--- src/rtl/fetch_unit.sv ---
// Dual-wide fetch stage: PC pair generation, credit-gated ROM reads, fetch queue, redirect flush.
// Optional performance counters are built when FETCH_PERF_EN is defined.
module fetch_unit #(
  parameter int unsigned     XLEN     = 32,
  parameter int unsigned     FQ_DEPTH = 8,
  parameter logic [XLEN-1:0] RESET_PC = '0
) (
  input  logic                 clk,
  input  logic                 reset_n,
  output logic                 imem_ren,
  output logic [XLEN-1:0]      imem_addr0,
  output logic [XLEN-1:0]      imem_addr1,
  input  logic                 imem_valid,
  input  logic [XLEN-1:0]      imem_rdata0,
  input  logic [XLEN-1:0]      imem_rdata1,
  input  logic [1:0][XLEN-1:0] imem_pc,
  input  logic                 redirect_valid,
  input  logic [XLEN-1:0]      redirect_pc,
  output logic [1:0]           dec_valid,
  output logic [1:0][XLEN-1:0] dec_instr,
  output logic [1:0][XLEN-1:0] dec_pc,
  input  logic                 dec_ready
`ifdef FETCH_PERF_EN
  ,
  output logic [31:0]          perf_fetched,
  output logic [31:0]          perf_stall,
  output logic [15:0]          perf_flush
`endif
);

  localparam int unsigned PW = $clog2(FQ_DEPTH);
  localparam int unsigned CW = PW + 1;
  localparam int unsigned SW = CW + 1;

  logic [XLEN-1:0] pc_q;
  logic [CW-1:0]   count_q;
  logic [PW-1:0]   rd_ptr_q;
  logic [PW-1:0]   wr_ptr_q;
  logic            inflight_q;
  logic            drop_q;

  logic [XLEN-1:0] fq_pc    [FQ_DEPTH];
  logic [XLEN-1:0] fq_instr [FQ_DEPTH];

  logic [SW-1:0]   credit_c;
  logic            credit_ok_c;
  logic            issue_c;
  logic            accept_c;
  logic [CW-1:0]   pop_c;
  logic [CW-1:0]   count_next_c;
  logic [PW-1:0]   rd_ptr_p1_c;
  logic [PW-1:0]   wr_ptr_p1_c;

  // Credit check, response qualification and decode-side presentation
  always_comb begin
    credit_c     = SW'(count_q) + (inflight_q ? SW'(2) : SW'(0)) + SW'(2);
    credit_ok_c  = (credit_c <= SW'(FQ_DEPTH));
    issue_c      = reset_n && !redirect_valid && credit_ok_c;
    // imem_valid is only meaningful in the cycle right after an issue
    accept_c     = inflight_q && imem_valid && !drop_q && !redirect_valid;
    rd_ptr_p1_c  = rd_ptr_q + PW'(1);
    wr_ptr_p1_c  = wr_ptr_q + PW'(1);
    dec_valid    = 2'b00;
    if (!redirect_valid) begin
      dec_valid = {count_q >= CW'(2), count_q >= CW'(1)};
    end
    pop_c        = '0;
    if (dec_ready) begin
      pop_c = CW'(dec_valid[0]) + CW'(dec_valid[1]);
    end
    count_next_c = count_q + (accept_c ? CW'(2) : CW'(0)) - pop_c;
    dec_pc[0]    = fq_pc[rd_ptr_q];
    dec_pc[1]    = fq_pc[rd_ptr_p1_c];
    dec_instr[0] = fq_instr[rd_ptr_q];
    dec_instr[1] = fq_instr[rd_ptr_p1_c];
  end

  assign imem_ren   = issue_c;
  assign imem_addr0 = pc_q;
  assign imem_addr1 = pc_q + XLEN'(4);

  // PC, queue pointers and request tracking
  always_ff @(posedge clk or negedge reset_n) begin
    if (!reset_n) begin
      pc_q       <= RESET_PC;
      count_q    <= '0;
      rd_ptr_q   <= '0;
      wr_ptr_q   <= '0;
      inflight_q <= 1'b0;
      drop_q     <= 1'b0;
    end else if (redirect_valid) begin
      pc_q       <= redirect_pc & ~XLEN'(3);
      count_q    <= '0;
      rd_ptr_q   <= '0;
      wr_ptr_q   <= '0;
      inflight_q <= 1'b0;
      drop_q     <= inflight_q;
    end else begin
      if (issue_c) begin
        pc_q <= pc_q + XLEN'(8);
      end
      if (accept_c) begin
        wr_ptr_q <= wr_ptr_q + PW'(2);
      end
      rd_ptr_q   <= rd_ptr_q + PW'(pop_c);
      count_q    <= count_next_c;
      inflight_q <= issue_c;
      drop_q     <= 1'b0;
    end
  end

  // Queue storage carries no reset; dec_valid masks stale entries
  always_ff @(posedge clk) begin
    if (accept_c) begin
      fq_pc[wr_ptr_q]       <= imem_pc[0];
      fq_instr[wr_ptr_q]    <= imem_rdata0;
      fq_pc[wr_ptr_p1_c]    <= imem_pc[1];
      fq_instr[wr_ptr_p1_c] <= imem_rdata1;
    end
  end

`ifdef FETCH_PERF_EN
  // Saturating event counters
  always_ff @(posedge clk or negedge reset_n) begin
    if (!reset_n) begin
      perf_fetched <= '0;
      perf_stall   <= '0;
      perf_flush   <= '0;
    end else begin
      if (accept_c) begin
        perf_fetched <= (perf_fetched > 32'hFFFF_FFFD) ? 32'hFFFF_FFFF : perf_fetched + 32'd2;
      end
      if (!redirect_valid && !credit_ok_c && (perf_stall != 32'hFFFF_FFFF)) begin
        perf_stall <= perf_stall + 32'd1;
      end
      if (redirect_valid && (perf_flush != 16'hFFFF)) begin
        perf_flush <= perf_flush + 16'd1;
      end
    end
  end
`endif

  a_resp_missing: assert property (@(posedge clk) disable iff (!reset_n)
    inflight_q |-> imem_valid);
  a_overflow: assert property (@(posedge clk) disable iff (!reset_n)
    !redirect_valid |-> (SW'(count_q) + (accept_c ? SW'(2) : SW'(0)) <= SW'(FQ_DEPTH) + SW'(pop_c)));
  a_underflow: assert property (@(posedge clk) disable iff (!reset_n)
    pop_c <= count_q);

endmodule

--- config.mk ---
export PLATFORM = asap7
export DESIGN_NAME = fetch_unit
export DESIGN_NICKNAME = d
export VERILOG_FILES = /design/src/rtl/fetch_unit.sv
export SDC_FILE = /design/constraint.sdc
export NUM_CORES = 1
export LEC_CHECK = 0
export ABC_AREA = 0
export BUFFER_PORTS_ARGS = -buffer_cell BUFx2_ASAP7_75t_R
export CORE_MARGIN = 2.5
export CORE_UTILIZATION = 54
export CORNER = TC
export CTS_BUF_LIST = BUFx16f_ASAP7_75t_R
export CTS_CLUSTER_DIAMETER = 30
export DETAILED_ROUTE_END_ITERATION = 7
export HOLD_SLACK_MARGIN = 10.0
export PLACE_DENSITY = 0.79
export SYNTH_ARGS = -nofsm -noshare
export SYNTH_HDL_FRONTEND = slang
export SYNTH_SLANG_ARGS = --single-unit
--- constraint.sdc ---
# times in ps, capacitances in fF
create_clock -name clk -period 340 [get_ports clk]
set_input_delay 34 -clock clk [delete_from_list [all_inputs] [get_ports clk]]
set_output_delay 34 -clock clk [all_outputs]
set_load 0.5 [all_outputs]
Yosys cells after proc, flatten, opt, wreduce, memory -nomap -nowiden
Memory sizes are Yosys's and may differ from the RTL's.
Cells that the tools add are included.
W data, S select, Z words.
{ "classes": {"addsub": 11, "n_mul": 0, "div": 0, "magnitude_cmp": 3, "n_eq_ne": 0, "shifts": 0, "mux": 14, "bitwise_logic": 0, "reduce_logical": 9} }
{ "ops": {"columns": ["operator", "count"], "rows": [
  ["$mux W32", 2],
  ["$add A32 B3 Y32 const B", 1],
  ["$add A32 B4 Y32 const B", 1],
  ["$mux W3", 3],
  ["$mux W2", 4],
  ["$add A3 B1 Y3 const B", 2],
  ["$add A4 B2 Y5", 1],
  ["$add A5 B2 Y5 const B", 1],
  ["$le A5 B4 Y1 const B", 1],
  ["$logic_and A1 B1 Y1", 5],
  ["$add A4 B2 Y4", 1],
  ["$ge A4 B1 Y1 const B", 1],
  ["$ge A4 B2 Y1 const B", 1],
  ["$mux W1", 4],
  ["$mux W4", 1],
  ["$reduce_bool A2 Y1", 2],
  ["$sub A4 B4 Y4", 1],
  ["$add A3 B2 Y3", 1],
  ["$add A3 B2 Y3 const B", 1],
  ["$add A1 B1 Y2", 1],
  ["$logic_not A1 Y1", 2]
]} }
{ "totals": {"reg_bits": 44, "latchBits": 0, "ram_bits": 512, "rom_bits": 0, "output_inout_bits": 195, "word_cells": 45, "memories": 2} }
{ "memory_table": {"columns": ["memory", "depth", "width", "rd", "rd_ports_with_merged_regs", "write_ports", "line", "source"], "rows": [
  ["fq_instr", 8, 32, 2, 0, 2, "43", "logic [XLEN-1:0] fq_instr [FQ_DEPTH];"],
  ["fq_pc", 8, 32, 2, 0, 2, "42", "logic [XLEN-1:0] fq_pc [FQ_DEPTH];"]
]} }

Longest topological paths before layout
Gate-level depths: netlist (run 1).
{ "logic_depth": {"depth_word": 7, "ltp_mapped": 9, "mapped_depth_nobuf": 8} }

Worst setup path before layout (run 1)
Ideal clock, no wire load.
{ "synth_path": {"path_type": "flip-flop to flip-flop", "start": "register count_q[2]", "end": "register count_q[3]", "arrival_ps": 368.9, "setup_slack_ps": -47.7, "stages_incl_launch_ff": 9, "cell_sequence": "DFFASRHQNx1 > AND3x1 > NOR2x1 > AND2x2 > FAx1 > FAx1 > XNOR2x2 > XNOR2x2 > AND2x2"} }
{ "synth_between": {"elab_chain_len": 6, "word_cells_on_any_way": 8, "classes_between": "add/sub (3); order compare (2); mux (3)"} }
{ "synth_lines": {"columns": ["item", "line", "source"], "rows": [
  ["start, declared", "36", "logic [CW-1:0] count_q;"],
  ["start signal, assigned", "106", "count_q <= count_next_c;"],
  ["$ge A4 B2 Y1", "65", "dec_valid = {count_q >= CW'(2), count_q >= CW'(1)};"],
  ["$mux W2", "64", "if (!redirect_valid) begin"],
  ["named net dec_valid[1]", "19", "output logic [1:0] dec_valid,"],
  ["$add A1 B1 Y2", "69", "pop_c = CW'(dec_valid[0]) + CW'(dec_valid[1]);"],
  ["$mux W2", "68", "if (dec_ready) begin"],
  ["$sub A4 B4 Y4", "71", "count_next_c = count_q + (accept_c ? CW'(2) : CW'(0)) - pop_c;"],
  ["$mux W4", "91", "end else if (redirect_valid) begin"]
]} }
The timed path passes the listed nets, and every way through them passes these cells.
A chain may end at the register's enable or synchronous reset.

Worst setup path after layout (run 1)
{ "layout_path": {"start": "register pc_q[11], in the netlist imem_addr0[11]", "end": "output port imem_addr1[27]"} }
{ "layout_between": {"elab_chain_len": 1} }
{ "layout_lines": {"columns": ["item", "line", "source"], "rows": [
  ["start, declared", "35", "logic [XLEN-1:0] pc_q;"],
  ["start signal, assigned", "92", "pc_q <= redirect_pc & ~XLEN'(3);"],
  ["start signal, assigned", "100", "pc_q <= pc_q + XLEN'(8);"],
  ["$add A32 B3 Y32", "80", "assign imem_addr1 = pc_q + XLEN'(4);"],
  ["end, declared", "12", "output logic [XLEN-1:0] imem_addr1,"]
]} }
No other way between the ends.

==> metrics, run 1 <==
CP Data Required Time=306 ps; Startpoint Class=flip-flop; Critical Setup Path Class=flip-flop to primary output; Die X=33.54 um; post-synthesis cell count=3673; num rows=104; Fin. Hold Viols=0; Finished Layout Cells=4954; I/O Buffers=353; Fmax=2425 MHz; # H-tree levels=1; Layout area overhead=27.99%; power per cell area=16590 nW/um^2; layout cell share with drive strength beyond 1=0.4873; CP most frequent cell=OR4x1; drt drc=0; Via-to-Cell Ratio=~8; Max Used Layer=M6; slowest library cell on the worst path=DFFASRHQNx1; failing checks=negative setup slack; outcome=finished with violations; synthesized cell area=439.8 um^2; DP HPWL=7345 um; TritonCTS clock tree=built; initial DRC count=929; Setup crit end kind=primary output; CTS clk-pin slew, worst paths=17 ps; vias in the first global route=approximately 34000; crit path cell chain=OR4x1, OR4x1, OR4x1, OR2x2, XNOR2x1, BUFx3; Worst path max stage delay=63 ps; RSZ-0062 raised after global routing=yes; WL M2=between 4000 and 5000 um; I/O pins=360; dpl cells=4170; r2r setup slk=-24 ps; maximum buffer depth of the clock tree=3; setup ws final=-72.30 ps; HP Class=input port to async pin; crit path from=imem_addr0[11]; commonest cells after routing, fill and taps aside=805 x BUFx2, 649 x AO21x1, 512 x DFFHQNx1, 367 x INVx1, 352 x OA211x2; CTS root buf=BUFx16f; number of diodes=0; cts bufs inserted=30; GR Overflow Total=0; commonest non-fill, non-tap cell in the layout=BUFx2; Initial Util=0.5504; total number of vias=38560; post-layout min period=412.3 ps; Clock Sinks=553; Final Skew=between 10 and 15 ps; die footprint=roughly 1100 um^2; DR WL M3=about 6400 um; wire length on M4=2009 um; CP Data Arrival Time=378 ps; # fillers=approximately 3700; library cells used by synthesis=37; final slew viol count=0; r2r startpoint=inflight_q; Place WS=-24.13 ps; drt total wl=roughly 13000 um; largest net degree at the start of global routing=77; drt first pass iters=4; routed length per instance=2.638 um; worst-margin pin slew=230.7 ps; first-pass GRT wire length=~19000 um; Worst VDD drop=6.611 mV; Final #Nets=4838; P_leak=0.5926 uW; Core Footprint=799.1 um^2; Final Core Density=0.7045; gr usage total=0.1314; fin crit share=1.213; GP Congestion=0.5592; synthesized area per cell=0.1197 um^2; Synth Register Bits=553; total power=between 9000 and 10000 uW; post-route ant nets=0; worst skew pair latency=86 ps; relative max-transition margin=0.2790; reg2reg path depth=8; post-synthesis sequential area ratio=0.3748; Max Fanout on Critical Path=5; max_cap viols=0; setup violators final=about 170; Die Ht=about 34 um; Yosys warnings=1
## sequential cells by signal, summed over array words and instances (netlist names)
register    cells
count_q         4
drop_q          1
fq_instr      256
fq_pc         256
imem_addr0     30
inflight_q      1
rd_ptr_q        3
wr_ptr_q        2
## final cells by class
type	instances	area, um^2	area share
multi-input combinational	2442	240.0	0.4263
timing repair buffer	1231	120.1	0.2134
inverter	366	16.15	0.02870
sequential	553	164.8	0.2928
tie	45	1.968	0.003496
clock buffer	34	10.91	0.01937
timing repair inverter	1	0.08748	0.0001554
tap	261	7.611	0.01352
clock inverter	21	1.268	0.002253
## metrics by stage
step           cell area, um^2  TNS (ps)  hold slack [ps]
6_report                 562.9     -8820            12.57
5_1_grt                  562.9    -10960            10.60
4_1_cts                  555.3     -9245            10.03
3_5_place_dp             470.9    -50.15            59.21
3_3_place_gp             470.9    -18.61            58.17
2_1_floorplan            441.8    -31.96            12.84
## power by group
group          internal, uW  switching (uW)  leakage, uW
registers              2890             518        0.122
clock network           703             700       0.0185
logic                  2830            1690        0.452
total                  6420            2910        0.593
## routing by layer
layer | track usage | up-vias
M1 | - | 14300
M2 | 0.2927 | 20490
M3 | 0.2761 | 3380
M4 | 0.04073 | 385
M5 | 0.02631 | 8
M6 | 0.0005456 | 0
M7 | 0 | -
## repair_timing
action | 4_1_cts | 5_1_grt
gates cloned | 73 | 13
gates resized for setup | 352 | 127
endpoints found under the hold margin | 589 | 3
hold buffers | 576 | 3
setup endpoints to repair | 157 | 214
setup buffers | 46 | 28
pin swaps | 96 | 70
## Yosys cell counts, drive strengths merged
master | n | area share
AND5 | 4 | 0.0011
OR2 | 18 | 0.0036
OA21 | 266 | 0.062
OA211 | 352 | 0.093
NAND2 | 386 | 0.077
OR3 | 58 | 0.012
MAJ | 1 | 0.00030
AO32 | 13 | 0.0034
OAI22 | 33 | 0.011
TIELO | 1 | 0.000099
NOR2 | 214 | 0.043
AO221 | 12 | 0.0040
OR4 | 12 | 0.0028
XOR2 | 2 | 0.00073
AOI211 | 1 | 0.00040
DFFASRHQN | 41 | 0.035
AOI21 | 30 | 0.0080
AND4 | 5 | 0.0012
NOR3 | 4 | 0.0015
XNOR2 | 25 | 0.0093
TIEHI | 1 | 0.000099
DFFHQN | 512 | 0.34
BUF | 310 | 0.053
OR5 | 4 | 0.0011
OAI21 | 5 | 0.0013
INV | 366 | 0.036
AND2 | 268 | 0.053
OA31 | 2 | 0.00099
AND3 | 71 | 0.014
AO22 | 3 | 0.00090
AO21 | 650 | 0.13
FA | 3 | 0.0014
## critical path, delay by kind of cell, from the launching register on
kind,cells,cell delay (ps)
simple gates,4,187
flops,1,63
xor+xnor,1,20
buf+inv,1,19
## final timing paths
check                                  end
max                         imem_addr1[27]
min                                 drop_q
max reg2reg                fq_instr[5][10]
min reg2reg                fq_instr[7][15]
max in group asynchronous   imem_addr0[30]
min in group clk              fq_pc[4][20]
## logic make-up (layout without fill, tap and decap cells)
logic type	count (synthesis)	after routing	share of synthesized area
compound gates	1367	1367	0.3143
other cells	2	45	0.0001989
xor+xnor	27	27	0.01001
buf+inv	676	1653	0.08947
flops	553	553	0.3748
fa+ha+maj	4	4	0.001691
simple gates	1044	1044	0.2095
Power figures use the tool's default switching activity.
==> inputs of run 2 (changes only) <==
--- a/config.mk
+++ b/config.mk
@@ -8,13 +8,13 @@
 export ABC_AREA = 0
 export BUFFER_PORTS_ARGS = -buffer_cell BUFx2_ASAP7_75t_R
 export CORE_MARGIN = 2.5
-export CORE_UTILIZATION = 54
+export CORE_UTILIZATION = 45
 export CORNER = TC
 export CTS_BUF_LIST = BUFx16f_ASAP7_75t_R
 export CTS_CLUSTER_DIAMETER = 30
 export DETAILED_ROUTE_END_ITERATION = 7
 export HOLD_SLACK_MARGIN = 10.0
-export PLACE_DENSITY = 0.79
+export PLACE_DENSITY_LB_ADDON = 0.3
 export SYNTH_ARGS = -nofsm -noshare
 export SYNTH_HDL_FRONTEND = slang
 export SYNTH_SLANG_ARGS = --single-unit
==> metrics, run 2 (same netlist as run 1, synthesis figures left out) <==
fin crit share=1.195; CP Data Required Time=306 ps; Die Ht=36.26 um; power per cell area=16650 nW/um^2; worst-margin pin slew=slightly below 200 ps; buffers plus inverters on the worst setup path=5; Flop pwr share=0.353; Worst path max stage delay=64 ps; Max Fanout on Critical Path=9; CTS clk-pin slew, worst paths=17 ps; Layout area overhead=31.70%; relative max-transition margin=0.3957; max_cap viols=0; delay-heaviest family, CP=buffers and inverters; die footprint=about 1300 um^2; RSZ-0062 raised after global routing=yes; # H-tree levels=2; cell internal pwr=6692 uW; outcome=finished with violations; first-pass GRT wire length=19660 um; Startpoint Class=flip-flop; crit path cell chain=BUFx6f, BUFx12f, BUFx12f, BUFx24, NAND2x2, OA21x2, AOI21x1, OA211x2, NOR2x1, BUFx3; routed length per instance=roughly 2.7 um; Fin. Hold Viols=0; Final #Nets=4861; TritonCTS clock tree=built; maximum buffer depth of the clock tree=3; net switching fraction of the power=0.3060; largest net degree at the start of global routing=64; GR Overflow Total=0; CP Data Arrival Time=372 ps; Final Skew=7.419 ps; Cell Area, Placed=474.8 um^2; number of diodes=0; CP most frequent cell=BUFx12f; Critical Setup Path Class=flip-flop to primary output; worst skew pair latency=78 ps; I/O pins=360; WL M2=4800 um; commonest cells after routing, fill and taps aside=723 x BUFx2, 650 x AO21x1, 512 x DFFHQNx1, 364 x INVx1, 352 x OA211x2; setup violators final=about 180; drt first pass iters=4; wire length on M4=1742 um; total power=around 9600 uW; total number of vias=38410; HP Class=input port to flip-flop; area of the multi-input gates=~240 um^2; drt drc=0; CTS root buf=BUFx16f; P_leak=0.6383 uW; drt total wl=13710 um; gr usage total=0.1175; I/O Buffers=353; Fmax=around 2500 MHz; cts bufs inserted=34; GP Congestion=0.5711; post-layout min period=406.2 ps; design area=579.3 um^2; storage element area=around 160 um^2; layout cell share with drive strength beyond 1=0.4929; net switching power=2952 uW; clock group share of total power=0.175; TNS Setup=-8159 ps; initial DRC count=between 800 and 900; slowest library cell on the worst path=DFFASRHQNx1; # fillers=just under 5000; num rows=115; commonest non-fill, non-tap cell in the layout=BUFx2; DR WL M3=6733 um; post-route ant nets=0; Core Footprint=approximately 970 um^2; Initial Util=0.4538; Combinational Power Share=0.472; Worst VDD drop=7.025 mV; Setup crit end kind=primary output; setup ws final=-66.19 ps; Die X=36.26 um; DP HPWL=approximately 7800 um; Place WS=-21.21 ps; vias in the first global route=33550; failing checks=negative setup slack; Via-to-Cell Ratio=7.674; final slew viol count=0; Clock Sinks=553
[run 2: changes by cell type in the layout (fill, tap and decap cells not counted), sizes merged]
cell / change
BUF: +30
INV: -9
CKINVDC: +3
[run 2: final timing paths]
kind / depth (start not counted) / to / slack [ps] / from
max: 10 / dec_pc[58] / -66 / rd_ptr_q[1]
max in group asynchronous: 4 / imem_addr0[7] / 276 / reset_n
min reg2reg: 2 / fq_instr[7][21] / 65 / fq_instr[7][21]
min in group asynchronous: 4 / count_q[0] / 22 / reset_n
max reg2reg: 7 / fq_pc[7][30] / -12 / drop_q
min: 4 / fq_pc[2][26] / 17 / imem_pc[26]
[run 2: cell type report]
type | instances | area share
multi-input combinational | 2442 | 0.4151
clock buffer | 45 | 0.02492
inverter | 366 | 0.02809
timing repair buffer | 1250 | 0.2261
sequential | 553 | 0.2846
clock inverter | 15 | 0.003222
timing repair inverter | 1 | 0.0001510
tie | 45 | 0.003398
tap | 288 | 0.01450
[run 2: power groups by stage]
stage	clock network, uW	logic, uW	registers, uW
6_report	1690	4550	3400
3_5_place_dp	0	3670	3420
5_1_grt	1740	4750	3440
3_3_place_gp	0	3650	3420
2_1_floorplan	0	2910	3390
4_1_cts	1690	4450	3390
[run 2: stage by stage]
step	cells	util	hold WS (ps)
floorplan	3716	-	12.84
global placement	4228	0.4900	58.31
detailed placement	4228	0.4900	59.85
CTS	4950	0.5872	10.03
global route	5005	0.5977	11.67
finish	5005	0.5977	17.04
[run 2: repair_timing]
item,CTS,global route
endpoints found under the setup margin,154,167
gates cloned,91,17
gates resized for setup,474,132
endpoints found under the hold margin,585,0
pin swaps,123,100
setup buffers,61,49
hold buffers,510,0
[run 2: worst min-delay path, cell delays in order]
cell and delay (ps):
BUFx2 16, BUFx2 20, AND2x2 20, AO21x1 17
[run 2: layer usage]
metal | global-route usage | share of wire | vias to the layer above
M4 | 0.02727 | 0.13 | 354
M5 | 0.02239 | 0.031 | 2
M3 | 0.2487 | 0.49 | 2881
M7 | 0 | 0 | -
M1 | - | - | 14350
M2 | 0.2693 | 0.35 | 20830
M6 | 0 | 0.00015 | 0
==> inputs of run 3 (changes only) <==
--- a/config.mk
+++ b/config.mk
@@ -7,7 +7,7 @@
 export LEC_CHECK = 0
 export ABC_AREA = 0
 export BUFFER_PORTS_ARGS = -buffer_cell BUFx2_ASAP7_75t_R
-export CORE_MARGIN = 2.5
+export CORE_ASPECT_RATIO = 1.2
 export CORE_UTILIZATION = 45
 export CORNER = TC
 export CTS_BUF_LIST = BUFx16f_ASAP7_75t_R
@@ -15,6 +15,7 @@
 export DETAILED_ROUTE_END_ITERATION = 7
 export HOLD_SLACK_MARGIN = 10.0
 export PLACE_DENSITY_LB_ADDON = 0.3
+export REMOVE_ABC_BUFFERS = 1
 export SYNTH_ARGS = -nofsm -noshare
 export SYNTH_HDL_FRONTEND = slang
 export SYNTH_SLANG_ARGS = --single-unit
==> metrics, run 3 (same netlist as run 1, synthesis figures left out) <==
outcome=finished with violations; failing checks=negative setup slack; CP Data Arrival Time=376 ps; net switching fraction of the power=0.3030; Critical Setup Path Class=flip-flop to primary output; setup violators final=210; WHS Endpoint=fq_pc[5][2]; worst-margin pin slew=263.5 ps; Flop pwr share=0.372; r2r setup slk=-41 ps; first-pass GRT wire length=~18000 um; drt total wl=11990 um; I/O Buffers=353; largest net degree at the start of global routing=85; Setup crit end kind=primary output; DP HPWL=~7000 um; GR Overflow Total=0; worst skew pair latency=about 85 ps; HP Start=imem_pc[34]; RSZ-0062 raised after global routing=yes; CP Data Required Time=306 ps; # H-tree levels=1; final slew viol count=0; power per cell area=16440 nW/um^2; post-route ant nets=0; Cell Area, Placed=approximately 470 um^2; vias in the first global route=33250; TritonCTS clock tree=built; Fin. Hold Viols=0; Die X=approximately 31 um; Clock Sinks=553; commonest cells after routing, fill and taps aside=887 x BUFx2, 650 x AO21x1, 512 x DFFHQNx1, 376 x NAND2x1, 367 x INVx1; design area=550.9 um^2; # fillers=5160; reg2reg path depth=5; cell internal pwr=around 6300 uW; I/O pins=360; number of diodes=0; Final Skew=10.91 ps; drt first pass iters=4; r2r startpoint=inflight_q; routed length per instance=2.412 um; commonest non-fill, non-tap cell in the layout=BUFx2; Initial Util=0.4534; area of the multi-input gates=roughly 240 um^2; GP Congestion=0.5797; reg2reg end=fq_instr[7][27]; HP Class=input port to flip-flop; die footprint=1107 um^2; Max Fanout on Critical Path=57; cts bufs inserted=30; Via-to-Cell Ratio=between 7 and 8; Die Ht=36.25 um; storage element area=164.8 um^2; net switching power=2744 uW; Worst VDD drop=6.703 mV; total power=just over 9000 uW; num rows=126; relative max-transition margin=0.1766; clock group share of total power=0.161; setup ws final=-70.36 ps; Core Footprint=970.0 um^2; CTS clk-pin slew, worst paths=17 ps; Finished Layout Cells=4973; CTS root buf=BUFx16f; initial DRC count=799; Combinational Power Share=0.467; maximum buffer depth of the clock tree=3; drt drc=0; Final #Nets=4801; gr usage total=0.1230; Fmax=2437 MHz; fin crit share=1.207; layout cell share with drive strength beyond 1=0.4711; Startpoint Class=flip-flop; worst hold path stage count=4; P_leak=roughly 0.56 uW; Layout area overhead=25.26%; dpl cells=4234; total number of vias=36770; max_cap viols=0; post-layout min period=410.4 ps
==> run 3: changes by cell type in the layout (fill, tap and decap cells not counted), moves of 5 or more <==
| cell | delta |
|---|---|
| BUFx2 | +164 |
| BUFx12f | -75 |
| BUFx6f | -17 |
| BUFx3 | -113 |
| INVx2 | +7 |
| BUFx10 | +5 |
| BUFx16f | -11 |
| NAND2x1 | +62 |
| BUFx4f | -13 |
| NAND2x2 | -62 |
==> run 3: how the worst max path moves through the flow <==
stage	slack, ps	to	cells past startpoint	from
2_1_floorplan	-3342	dec_pc[62]	4	rd_ptr_q[1]
3_3_place_gp	-33	count_q[3]	8	count_q[1]
3_5_place_dp	-38	count_q[3]	8	count_q[1]
4_1_cts	-79	imem_addr1[27]	6	imem_addr0[3]
5_1_grt	-83	dec_pc[49]	8	rd_ptr_q[0]
6_report	-70	dec_instr[54]	6	rd_ptr_q[0]
==> run 3: worst max-delay path, cell delays in order (launching register included) <==
cell and delay [ps]:
DFFASRHQNx1 74, BUFx4f 38, BUFx16f 28, OA211x2 59, OR3x1 30, OA21x2 19, BUFx2 19
==> run 3: timing repair <==
item	4_1_cts	5_1_grt
hold buffers	599	0
endpoints found under the hold margin	591	0
setup buffers	22	18
cloned	30	16
setup endpoints to repair	157	162
pin swaps	62	59
resized for setup	151	92
==> run 3: final cells by class <==
type | instances | area share
multi-input cells | 2442 | 0.4291
flip-flops and latches | 553 | 0.2992
repair buffers | 1194 | 0.1977
inverters | 366 | 0.02988
clock buffers | 37 | 0.02154
well taps | 316 | 0.01673
tie cells | 45 | 0.003573
clock inverters | 19 | 0.002117
repair inverters | 1 | 0.0001588
==> run 3: routing by layer <==
metal  vias up  wire length (um)  GRT usage
M7           -                 0          0
M6           0                 0          0
M5           0               264    0.01863
M4         252              1398    0.02366
M3        2431              6063     0.2710
M2       19860              4267     0.2790
M1       14220                 -          -
==> run 3: power groups by stage <==
stage	logic (uW)	clock network, uW	registers [uW]
CTS	4120	1470	3360
global placement	3600	0	3420
finish	4230	1460	3370
floorplan	2750	0	3450
global route	4420	1520	3400
detailed placement	3620	0	3430
==> run 3: stage by stage <==
step,hold WS [ps],setup TNS (ps),worst slack (ps),util
4_1_cts,10.41,-9845,-78.68,0.5611
6_report,16.95,-10007,-70.36,0.5680
3_5_place_dp,58.26,-76.21,-38.10,0.4878
5_1_grt,10.85,-12196,-83.48,0.5680
3_3_place_gp,58.07,-34.46,-32.94,0.4878
2_1_floorplan,12.84,-550834,-3342,-
